--- src/rtl/memory_game_ctrl_if.sv ---
// Keyboard event and animator card-lookup port of the memory-match game sequencer.
// key_strobe is a one-cycle valid with no ready: the sequencer samples key_in/key_released/ext on that cycle or drops the event.
interface memory_game_ctrl_if;
  logic       key_strobe;
  logic [7:0] key_in;
  logic       key_released;
  logic       ext;
  logic [3:0] rd_addr;
  logic [2:0] rd_val;

  modport master (output key_strobe, key_in, key_released, ext, rd_addr, input rd_val);
  modport slave  (input key_strobe, key_in, key_released, ext, rd_addr, output rd_val);
endinterface

--- src/rtl/memory_game_ctrl.sv ---
// Memory-match game sequencer for a 4x4 board: cursor, card flips, pair compare,
// reveal timer, move count and win detect, driven by decoded PS/2 make codes.
module memory_game_ctrl #(
  parameter int SHOW_CYCLES = 50_000_000,
  parameter int MOVES_W     = 8
) (
  input  logic               clk,
  input  logic               reset,
  memory_game_ctrl_if.slave  kbd,
  output logic [3:0]         cursor,
  output logic [15:0]        face_up,
  output logic [15:0]        matched,
  output logic [MOVES_W-1:0] moves,
  output logic [2:0]         state_o,
  output logic               game_won
);
  localparam int TW = (SHOW_CYCLES > 1) ? $clog2(SHOW_CYCLES) : 1;
  localparam logic [TW-1:0]      T_LOAD   = TW'(SHOW_CYCLES - 1);
  localparam logic [TW-1:0]      T_ONE    = TW'(1);
  localparam logic [MOVES_W-1:0] MOVE_ONE = MOVES_W'(1);

  typedef enum logic [2:0] {
    S_IDLE  = 3'd0,
    S_START = 3'd1,
    S_SEL1  = 3'd2,
    S_SEL2  = 3'd3,
    S_CMP   = 3'd4,
    S_SHOW  = 3'd5,
    S_WIN   = 3'd6
  } state_t;

  state_t        state;
  logic [3:0]    seed;
  logic [3:0]    seed_lat;
  logic [3:0]    card_a;
  logic [3:0]    card_b;
  logic [TW-1:0] timer;

  logic key_ok, k_up, k_down, k_left, k_right, k_enter, k_space, k_esc;
  logic [3:0]  cur_nxt;
  logic [15:0] cur_bit;
  logic [15:0] ab_bits;
  logic        pick_ok;
  logic        pair_eq;

  // Pairs come from dropping the low bit after scrambling the index with the seed.
  function automatic logic [2:0] card_val(input logic [3:0] idx, input logic [3:0] s);
    logic [3:0] x;
    x = idx ^ s;
    return x[3:1];
  endfunction

  assign kbd.rd_val = card_val(kbd.rd_addr, seed_lat);
  assign state_o    = state;

  always_comb begin
    key_ok  = kbd.key_strobe && !kbd.key_released;
    k_up    = key_ok &&  kbd.ext && (kbd.key_in == 8'h75);
    k_down  = key_ok &&  kbd.ext && (kbd.key_in == 8'h72);
    k_left  = key_ok &&  kbd.ext && (kbd.key_in == 8'h6B);
    k_right = key_ok &&  kbd.ext && (kbd.key_in == 8'h74);
    k_enter = key_ok && !kbd.ext && (kbd.key_in == 8'h5A);
    k_space = key_ok && !kbd.ext && (kbd.key_in == 8'h29);
    k_esc   = key_ok && !kbd.ext && (kbd.key_in == 8'h76);

    // Up/down wrap through the whole board; left/right stay in the current row.
    cur_nxt = cursor;
    if (k_up)         cur_nxt = cursor - 4'd4;
    else if (k_down)  cur_nxt = cursor + 4'd4;
    else if (k_left)  cur_nxt = {cursor[3:2], cursor[1:0] - 2'd1};
    else if (k_right) cur_nxt = {cursor[3:2], cursor[1:0] + 2'd1};

    cur_bit = 16'd1 << cursor;
    pick_ok = k_space && !face_up[cursor] && !matched[cursor];
    ab_bits = (16'd1 << card_a) | (16'd1 << card_b);
    pair_eq = card_val(card_a, seed_lat) == card_val(card_b, seed_lat);
  end

  always_ff @(posedge clk or posedge reset) begin
    if (reset) begin
      state    <= S_IDLE;
      seed     <= '0;
      seed_lat <= '0;
      card_a   <= '0;
      card_b   <= '0;
      timer    <= '0;
      cursor   <= '0;
      face_up  <= '0;
      matched  <= '0;
      moves    <= '0;
      game_won <= 1'b0;
    end else begin
      seed <= seed + 4'd1;
      if (k_esc && (state inside {S_SEL1, S_SEL2, S_SHOW, S_WIN})) begin
        state    <= S_START;
        game_won <= 1'b0;
      end else begin
        if (state inside {S_SEL1, S_SEL2, S_SHOW}) cursor <= cur_nxt;
        case (state)
          S_IDLE: if (k_enter) state <= S_START;
          S_START: begin
            seed_lat <= seed;
            face_up  <= '0;
            matched  <= '0;
            moves    <= '0;
            timer    <= '0;
            state    <= S_SEL1;
          end
          S_SEL1: if (pick_ok) begin
            face_up <= face_up | cur_bit;
            card_a  <= cursor;
            state   <= S_SEL2;
          end
          S_SEL2: if (pick_ok) begin
            face_up <= face_up | cur_bit;
            card_b  <= cursor;
            if (moves != '1) moves <= moves + MOVE_ONE;
            state   <= S_CMP;
          end
          S_CMP: begin
            if (pair_eq) begin
              matched <= matched | ab_bits;
              face_up <= face_up & ~ab_bits;
              if ((matched | ab_bits) == 16'hFFFF) begin
                state    <= S_WIN;
                game_won <= 1'b1;
              end else begin
                state <= S_SEL1;
              end
            end else begin
              timer <= T_LOAD;
              state <= S_SHOW;
            end
          end
          S_SHOW: begin
            if (timer == '0) begin
              face_up <= face_up & ~ab_bits;
              state   <= S_SEL1;
            end else begin
              timer <= timer - T_ONE;
            end
          end
          S_WIN: if (k_enter) begin
            state    <= S_START;
            game_won <= 1'b0;
          end
          default: state <= S_IDLE;
        endcase
      end
    end
  end
endmodule

--- src/flat_wrapper.sv ---
// flat-port wrapper written by rule: the top's interface ports become plain ports
module memory_game_ctrl_flat 
#(
  parameter int SHOW_CYCLES = 50_000_000,
  parameter int MOVES_W     = 8
)
  (clk, reset, cursor, face_up, matched, moves, state_o, game_won, kbd_key_strobe, kbd_key_in, kbd_key_released, kbd_ext, kbd_rd_addr, kbd_rd_val);
  memory_game_ctrl_if kbd_i ();
  input  logic clk;
  input  logic reset;
  output logic [3:0] cursor;
  output logic [15:0] face_up;
  output logic [15:0] matched;
  output logic [MOVES_W-1:0] moves;
  output logic [2:0] state_o;
  output logic game_won;
  input wire logic [$bits(kbd_i.key_strobe)-1:0] kbd_key_strobe;
  input wire logic [$bits(kbd_i.key_in)-1:0] kbd_key_in;
  input wire logic [$bits(kbd_i.key_released)-1:0] kbd_key_released;
  input wire logic [$bits(kbd_i.ext)-1:0] kbd_ext;
  input wire logic [$bits(kbd_i.rd_addr)-1:0] kbd_rd_addr;
  output wire logic [$bits(kbd_i.rd_val)-1:0] kbd_rd_val;
  assign kbd_i.key_strobe = kbd_key_strobe;
  assign kbd_i.key_in = kbd_key_in;
  assign kbd_i.key_released = kbd_key_released;
  assign kbd_i.ext = kbd_ext;
  assign kbd_i.rd_addr = kbd_rd_addr;
  assign kbd_rd_val = kbd_i.rd_val;
  memory_game_ctrl #(.SHOW_CYCLES(SHOW_CYCLES), .MOVES_W(MOVES_W)) u_core (.clk(clk), .reset(reset), .kbd(kbd_i), .cursor(cursor), .face_up(face_up), .matched(matched), .moves(moves), .state_o(state_o), .game_won(game_won));
endmodule
--- config.mk ---
export PLATFORM = ihp-sg13g2
export DESIGN_NAME = memory_game_ctrl_flat
export DESIGN_NICKNAME = d
export VERILOG_FILES = /design/src/rtl/memory_game_ctrl_if.sv /design/src/rtl/memory_game_ctrl.sv /design/src/flat_wrapper.sv
export SDC_FILE = /design/constraint.sdc
export NUM_CORES = 1
export LEC_CHECK = 0
export BUFFER_PORTS_ARGS = -buffer_cell sg13g2_buf_4
export CORE_MARGIN = 18
export CORE_UTILIZATION = 35
export DETAILED_ROUTE_END_ITERATION = 12
export PLACE_DENSITY = 0.54
export SLEW_MARGIN = 25
export SYNTH_ARGS = -nofsm -noshare
export SYNTH_HDL_FRONTEND = slang
export SYNTH_SLANG_ARGS = --single-unit
--- constraint.sdc ---
create_clock -name clk -period 1.9 [get_ports clk]
set_clock_uncertainty 0.15 [all_clocks]
set_input_delay 0.19 -clock clk [delete_from_list [all_inputs] [get_ports clk]]
set_output_delay 0.19 -clock clk [all_outputs]
set_load 0.005 [all_outputs]
==> results of run 1 <==
-- worst max path at each step --
stage	end	cells past startpoint	slack, ns	startpoint
3_3_place_gp	u_core.face_up[7]	11	0.06	kbd_key_in[6]
2_1_floorplan	u_core.timer[25]	10	0.04	u_core.timer[1]
5_1_grt	u_core.face_up[7]	9	0.005	u_core.timer[20]
4_1_cts	u_core.timer[22]	9	0.07	u_core.timer[0]
6_report	u_core.face_up[7]	9	0.13	u_core.timer[20]
3_5_place_dp	u_core.face_up[7]	11	0.006	kbd_key_in[7]
-- power by group through the flow --
stage | clock (mW) | sequential, mW | combinational (mW)
after CTS | 1.91 | 3.10 | 1.68
after global routing | 1.99 | 3.13 | 1.90
after floorplan | 0 | 3.05 | 1.19
after detailed placement | 0 | 3.12 | 1.67
final | 1.88 | 3.10 | 1.70
after global placement | 0 | 3.11 | 1.63
-- timing repair --
action | 4_1_cts | 5_1_grt
gates resized for setup | 0 | 7
hold buffers | 2 | 0
hold endpoints to repair | 2 | 0
setup buffers | 0 | 2
setup endpoints to repair | 0 | 31
-- routing by layer --
metal	wire [um]	global-route usage	up-vias
Metal1	-	-	2566
Metal2	12000	0.195	2401
Metal3	9500	0.112	152
Metal4	1050	0.00487	6
Metal5	37	0	-
-- logic make-up after synthesis --
| family | Yosys count | share of synthesized area |
|---|---|---|
| AOI/OAI and AO/OA | 168 | 0.172 |
| buffers and inverters | 94 | 0.0727 |
| and+or+nand+nor | 259 | 0.245 |
| muxes | 19 | 0.0379 |
| xor gates and xnor gates | 13 | 0.0196 |
| DFF | 89 | 0.453 |
-- worst max-delay path: cells and delay by family (launching register included) --
kind | cells | cell delay (ns)
AND/OR/NAND/NOR | 4 | 0.71
AO/OA/AOI/OAI | 3 | 0.35
flip-flops | 1 | 0.22
buffers and inverters | 2 | 0.20
-- registers in the layout, indices dropped and copies added (netlist names), 4 cells and up --
name / flops
u_core.timer: 26
u_core.card_b: 4
u_core.seed: 4
u_core.cursor: 4
u_core.face_up: 16
u_core.matched: 16
u_core.card_a: 4
u_core.moves: 8
-- layout by cell type, fill, tap and decap left out, drive strengths merged, types with 6 or more instances in the layout --
cell,Yosys,routed
a21o,6,6
a21oi,43,43
a221oi,13,13
a22oi,25,25
and2,17,17
buf,53,173
dfrbpq,89,89
inv,41,48
mux2,18,18
nand2,29,29
nand2b,17,17
nand3,19,19
nand3b,12,12
nand4,11,11
nor2,79,79
nor2b,18,18
nor3,21,21
nor4,13,13
o21ai,81,81
or2,7,7
xor2,8,8
-- through the flow --
step | hold WS, ns | setup WS, ns | cells | util
floorplan | 0.109 | 0.0378 | 642 | -
CTS | 0.00771 | 0.0676 | 769 | 0.433
global route | 0.0193 | 0.00457 | 771 | 0.435
global placement | 0.122 | 0.0588 | 743 | 0.403
detailed placement | 0.123 | 0.00590 | 743 | 0.403
finish | 0.0186 | 0.126 | 771 | 0.435
-- cell type report --
type	instances	area [um2]	share of cell area
clock inverters	7	38.1	0.00326
multi-input cells	459	4580	0.392
flip-flops and latches	89	4360	0.373
inverters	41	225	0.0192
repair buffers	158	1740	0.148
clock buffers	17	749	0.0641
==> flow_summary.ini, run 1 <==
[synth]
synth_cells = 642
ys_top_cells_by_count = 89 x dfrbpq_1, 81 x o21ai_1, 79 x nor2_1
ys_ff_latch = 89
yosys.area.top_type = dfrbpq_1
synth.top_cell.area_share = 0.453
synth_fp_nets = 659
synth_seq_area_share = 0.453
syn_area_um2 = 9630
synth_area_leaders = dfrbpq_1 45%, o21ai_1 7.6%, nor2_1 6.0%
ys.flop_type = dfrbpq_1
yosys_warnings = 1
ys_types = 32
syn_area_per_cell_um2 = 15.0
synth_most_common_cell = dfrbpq_1

[power_and_ir_drop]
peakVddDrop_uv = 8830
combinationalPowerShare = 0.254
p_sw_mw = 1.75
p_clk_frac = 0.281
p_sw_frac = 0.263
p_int_mw = 4.92
p_leak_nw = 1020
p_seq_frac = 0.464
power_density_nw_per_um2 = 571
power.total_mw = 6.68

[die]
start_util = 0.358
die_area_um2 = 40800
rows = 43
nWellTaps = 0
fp.dieW_um = 202
die_h_um = 202
ioPinCount = 68
core-area_um2 = 26900

[status]
failed_checks = max-fanout violations
status = finished, violations left

[sta]
period_needed_ns = 1.77
drv_fanout = 1
finalCritPeriodShare = 0.934
setup_violations = 0
drv_slew = 0
finalHoldViolCount = 0
tightestPinTransition_ns = 0.313
fmax_mhz = 564
maxSlewHeadroom = 0.875
setup_tns_ns = 0
rsz0062_at_grt = false

[drt]
drc_errors = 0
drt-initial-drc-count = 377
ant_nets = 0
vias_per_cell = 6.65
routedWlPerCell_um = 29.3
drt-total-wl_um = 22600
vias = 5125
dr.pass1.iters = 5

[critical_path]
reg2reg_to = u_core.face_up[7]
startpoint_type = flop
critPathSlowestCell = or4_1
r2r_start = u_core.timer[20]
endpoint_kind = flop
path_max_fanout = 8
rrSetupSlack_ns = 0.13
worstRegToRegCells = 9
worstPathCellList = or4_1 -> nor4_2 -> nand4_1 -> a22oi_1 -> nand3_1 -> buf_8 -> buf_8 -> o21ai_1 -> o21ai_1
crit_type = reg -> reg
crit_required_ns = 1.92
arrival_ns = 1.80
critPathMaxStageDelay_ns = 0.26

[layout]
nFillCells = 1651
syn_to_final_growth_pct = 21.4
drive_gt1_frac = 0.143
fin_area_um2 = 11700
nNetsFinal = 783
insertedDiodeCount = 0

[min_path]
hold_path_class = in -> async

[placement]
io_buffers = 66
gp_congestion = 0.504
placed_area_um2 = 10800
dp_hpwl_um = 17600

[global_routing]
grtUsageTotal = 0.0755
antenna_found_initial = 0
overflow = 0
grt_pass1_wl_um = 35500
first_global_vias = 5122
grt_max_degree = 17

[clock_tree]
numCtsBuffers = 17
clkSinkCount = 89
cts_root_buf = buf_8
cts_buffer_depth = 2
clk_latency_ns = 0.30
cts_tree = done
clk_pin_slew_ns = 0.03
htreeDepth = 4

[job]
max-cap-violations = 0
Power figures use the tool's default switching activity.
==> inputs of run 2 (changes only) <==
--- a/config.mk
+++ b/config.mk
@@ -6,11 +6,13 @@
 export NUM_CORES = 1
 export LEC_CHECK = 0
 export BUFFER_PORTS_ARGS = -buffer_cell sg13g2_buf_4
+export CELL_PAD_IN_SITES_DETAIL_PLACEMENT = 1
+export CELL_PAD_IN_SITES_GLOBAL_PLACEMENT = 1
 export CORE_MARGIN = 18
 export CORE_UTILIZATION = 35
 export DETAILED_ROUTE_END_ITERATION = 12
-export PLACE_DENSITY = 0.54
-export SLEW_MARGIN = 25
+export PLACE_DENSITY = 0.66
+export SLEW_MARGIN = 5
 export SYNTH_ARGS = -nofsm -noshare
 export SYNTH_HDL_FRONTEND = slang
 export SYNTH_SLANG_ARGS = --single-unit
==> run 2 against run 1 <==
  * The flow still finishes with violations (max-fanout violations)
  * Via count is 0.41% higher
  * Cell area increased by 0.59%
  * Final cell count grew 0.78%
  * Largest power group unchanged
==> flow_summary.ini, run 2 (synthesized netlist as in run 1, its figures left out) <==
[drt]
vias_per_cell = 6.62
dr_wl_metal4_um = 779
routedWlPerCell_um = 31.0
metal3WireLength_um = 9760
top_layer = Metal4
dr.pass1.iters = 4
drt-initial-drc-count = 261
drt-total-wl_um = 24100
ant_nets = 0
drc_errors = 0
vias = 5146
wirelength_metal2_um = 13500

[status]
status = finished, violations left
failed_checks = max-fanout violations

[placement]
dp_hpwl_um = 19000
gp_congestion = 0.507
placed_cells = 750
placed_area_um2 = 10900
io_buffers = 66
place_ws_ns = 0.0150

[sta]
finalCritPeriodShare = 0.962
drv_fanout = 1
setup_tns_ns = 0
setup_violations = 0
finalHoldViolCount = 0
fin_ws_ns = 0.0719
period_needed_ns = 1.83
drv_slew = 0
tightestPinTransition_ns = 0.301
maxSlewHeadroom = 0.880
fmax_mhz = 547
fin_hold_ws_ns = 0.0385
rsz0062_at_grt = false

[die]
core-area_um2 = 26900
die_area_um2 = 40800
ioPinCount = 68
nWellTaps = 0
die_h_um = 202
rows = 43
start_util = 0.358
fp.dieW_um = 202

[layout]
utilization = 0.437
layout_commonest_cell = dfrbpq_1
fin_cells = 777
drive_gt1_frac = 0.147
top_register = u_core.timer
top_regs = u_core.timer x26, u_core.face_up x16, u_core.matched x16
nFillCells = 1884
layout_common_cells = 88 x dfrbpq_1, 81 x o21ai_1, 79 x nor2_1, 75 x buf_1, 72 x buf_4
largest_register_ffs = 26
syn_to_final_growth_pct = 22.1
nNetsFinal = 789
insertedDiodeCount = 0
fin_area_um2 = 11800

[clock_tree]
numCtsBuffers = 17
cts_root_buf = buf_8
cts_tree = done
cts_buffer_depth = 2
clk_pin_slew_ns = 0.03
clkSinkCount = 89
clk_latency_ns = 0.30
htreeDepth = 4

[critical_path]
reg2reg_to = u_core.face_up[13]
r2r_start = u_core.cursor[2]
cp-startpoint = kbd_key_in[0]
rrSetupSlack_ns = 0.09
endpoint = u_core.face_up[13]
arrival_ns = 1.84
worstRegToRegCells = 9
path_max_fanout = 7
crit_required_ns = 1.91
startpoint_type = input port
endpoint_kind = flop
crit_type = in -> reg

[power_and_ir_drop]
p_leak_nw = 948
power_density_nw_per_um2 = 572
peakVddDrop_uv = 5730
power.total_mw = 6.73

[job]
max-cap-violations = 0

[global_routing]
first_global_vias = 5304
grtUsageTotal = 0.0782
grt_max_degree = 17
grt_pass1_wl_um = 37200
antenna_found_initial = 0
overflow = 0

[min_path]
hold_path_class = in -> reg
[run 2: power breakdown]
| group | total, mW | internal (mW) | switching, mW |
|---|---|---|---|
| Combinational | 1.78 | 0.764 | 1.01 |
| Sequential | 3.08 | 2.91 | 0.164 |
| Clock | 1.88 | 1.27 | 0.606 |
[run 2: layer usage]
metal | global-route usage | vias to the layer above
Metal1 | - | 2576
Metal2 | 0.211 | 2454
Metal5 | 0 | -
Metal3 | 0.112 | 116
Metal4 | 0.00173 | 0
[run 2: area by class of cell]
cell class,instances,area (um2),share of cell area
clock buffer,17,749,0.0637
sequential,89,4360,0.371
clock inverter,7,38.1,0.00324
multi-input combinational,459,4590,0.390
inverter,41,227,0.0193
timing repair buffer,164,1800,0.153
[run 2: repair_timing]
item                                    in CTS  in global routing
setup buffers                                0                  1
endpoints found under the setup margin       0                 41
resized for setup                            0                 13
hold endpoints to repair                     4                  0
hold buffers                                 2                  0
[run 2: worst max-delay path, stage by stage]
cell,delay [ns]
dlygate4sd3_1,0.35
buf_4,0.10
nand2b_1,0.06
nor4_1,0.12
buf_2,0.13
nand4_1,0.13
buf_2,0.14
nor3_2,0.09
buf_4,0.15
nand4_1,0.16
buf_1,0.13
o21ai_1,0.10
[run 2: worst min path at each step]
| stage | start | to | cells past startpoint |
|---|---|---|---|
| 6_report | kbd_key_in[6] | u_core.cursor[0] | 4 |
| 5_1_grt | kbd_key_in[2] | u_core.cursor[2] | 5 |
| 4_1_cts | kbd_key_in[6] | u_core.cursor[0] | 4 |
| 3_5_place_dp | u_core.seed[0] | u_core.seed[0] | 1 |
| 3_3_place_gp | u_core.seed[0] | u_core.seed[0] | 1 |
| 2_1_floorplan | u_core.seed[0] | u_core.seed[0] | 1 |
==> inputs of run 3 (changes only) <==
--- a/config.mk
+++ b/config.mk
@@ -12,6 +12,7 @@
 export CORE_UTILIZATION = 35
 export DETAILED_ROUTE_END_ITERATION = 12
 export PLACE_DENSITY = 0.66
+export SETUP_SLACK_MARGIN = 0.3
 export SLEW_MARGIN = 5
 export SYNTH_ARGS = -nofsm -noshare
 export SYNTH_HDL_FRONTEND = slang
==> run 3 against run 2 <==
  * The flow still finishes with violations (max-fanout violations)
  * Clock power up 3%
  * First-iteration DRC count up 31%
  * Sequential share of layout area down 3.3 points
  * Register-to-register slack about the same
  * Worst setup slack better by 0.0084 ns
  * Via count up 7.1%
  * Die area unchanged
  * Highest routed layer unchanged
==> flow_summary.ini, run 3 (synthesized netlist as in run 1, its figures left out) <==
[status]
status = finished, violations left
failed_checks = max-fanout violations

[sta]
period_needed_ns = 1.82
fin_hold_ws_ns = 0.0200
setup_violations = 0
drv_fanout = 1
tightestPinTransition_ns = 0.333
finalHoldViolCount = 0
fin_ws_ns = 0.0802
drv_slew = 0
rsz0062_at_grt = true
fmax_mhz = 550
finalCritPeriodShare = 0.958
maxSlewHeadroom = 0.867

[min_path]
min_from = kbd_key_in[6]
hold-path-cell-count = 4
hold_path_class = in -> reg
hold_end = u_core.cursor[0]

[clock_tree]
htreeDepth = 4
cts_root_buf = buf_8
numCtsBuffers = 17
clkSinkCount = 89
cts_buffer_depth = 2
cts_tree = done
clk_latency_ns = 0.30
clk_pin_slew_ns = 0.03

[die]
core-area_um2 = 26900
fp.dieW_um = 202
rows = 43
ioPinCount = 68
die_h_um = 202
die_area_um2 = 40800
start_util = 0.358
nWellTaps = 0

[drt]
drc_errors = 0
vias_per_cell = 6.51
dr.pass1.iters = 4
top_layer = Metal4
drt-total-wl_um = 26300
dr_wl_metal4_um = 945
vias = 5510
drt-initial-drc-count = 343
ant_nets = 0
routedWlPerCell_um = 31.1
metal3WireLength_um = 11600
wirelength_metal2_um = 13800

[critical_path]
r2r_start = u_core.timer[2]
arrival_ns = 1.82
crit_cells = 10
critPathMaxStageDelay_ns = 0.24
rrSetupSlack_ns = 0.08
startpoint_type = flop
path_delay_family = simple AND/OR/NAND/NOR gates
reg2reg_to = u_core.timer[4]
critPathSlowestCell = or4_1
crit_type = reg -> reg
crit_required_ns = 1.90
crit_buf_inv = 3
path_max_fanout = 6
worstRegToRegCells = 10
endpoint_kind = flop
worstPathCellList = or4_1 -> nor4_2 -> nand4_1 -> buf_2 -> a22oi_1 -> buf_8 -> buf_16 -> nor3_2 -> a21o_1 -> a221oi_1

[global_routing]
first_global_vias = 5590
grtUsageTotal = 0.0822
grt_pass1_wl_um = 38900
grt_max_degree = 17
overflow = 0
antenna_found_initial = 0

[power_and_ir_drop]
power_density_nw_per_um2 = 565
peakVddDrop_uv = 11600
p_leak_nw = 883
power.total_mw = 7.35

[layout]
largest_register_ffs = 26
syn_to_final_growth_pct = 35.0
multi_input_area_um2 = 4860
fin_cells = 847
nNetsFinal = 851
top_regs = u_core.timer x26, u_core.face_up x16, u_core.matched x16
layout_commonest_cell = buf_1
drive_gt1_frac = 0.249
regArea_um2 = 4390
top_register = u_core.timer
layout_common_cells = 119 x buf_1, 81 x o21ai_1, 72 x dfrbpq_1, 69 x buf_4, 64 x nor2_1
insertedDiodeCount = 0
nFillCells = 1833
utilization = 0.483

[job]
max-cap-violations = 0

[placement]
io_buffers = 66
placed_cells = 743
gp_congestion = 0.537
dp_hpwl_um = 19000
place_ws_ns = -0.0361
==> run 3: what timing repair did <==
| action | 4_1_cts | 5_1_grt |
|---|---|---|
| setup buffers | 40 | 30 |
| cloned | 0 | 0 |
| endpoints found under the setup margin | 73 | 73 |
| pin swaps | 41 | 33 |
| endpoints found under the hold margin | 3 | 0 |
| resized for setup | 81 | 54 |
| hold buffers | 2 | 0 |
==> run 3: through the flow <==
step           cell area, um2  setup TNS, ns
2_1_floorplan            9660              0
3_3_place_gp            10800              0
3_5_place_dp            10800        -0.0412
4_1_cts                 12500              0
5_1_grt                 13000         -0.307
6_report                13000              0
==> run 3: power by group <==
part | switching, mW | internal [mW] | total [mW]
logic | 1.20 | 1.10 | 2.30
clock network | 0.625 | 1.32 | 1.94
registers | 0.181 | 2.93 | 3.11
==> run 3: layer usage <==
metal   global-route usage  vias to the layer above
Metal2               0.204                     2662
Metal5                   0                        -
Metal4                   0                        0
Metal1                   -                     2708
Metal3               0.133                      140
==> run 3: worst register-to-register path, stage delays in order (launching register included) <==
cell,delay (ns)
dfrbpq_2,0.18
or4_1,0.24
nor4_2,0.16
nand4_1,0.16
buf_2,0.13
a22oi_1,0.16
buf_8,0.15
buf_16,0.08
nor3_2,0.03
a21o_1,0.11
a221oi_1,0.12
==> run 3: cell type report <==
cell class                 instances  share of cell area
clock buffer                      25              0.0621
timing repair buffer             226               0.206
clock inverter                     7             0.00293
sequential                        89               0.338
inverter                          41              0.0176
multi-input combinational        459               0.374
==> run 3: worst max-delay path by stage <==
| stage | end | startpoint |
|---|---|---|
| floorplan | u_core.timer[25] | u_core.timer[1] |
| global placement | u_core.face_up[7] | kbd_key_in[2] |
| detailed placement | u_core.moves[7] | kbd_key_in[2] |
| CTS | u_core.face_up[1] | u_core.timer[0] |
| global route | u_core.timer[13] | u_core.timer[2] |
| finish | u_core.timer[4] | u_core.timer[2] |
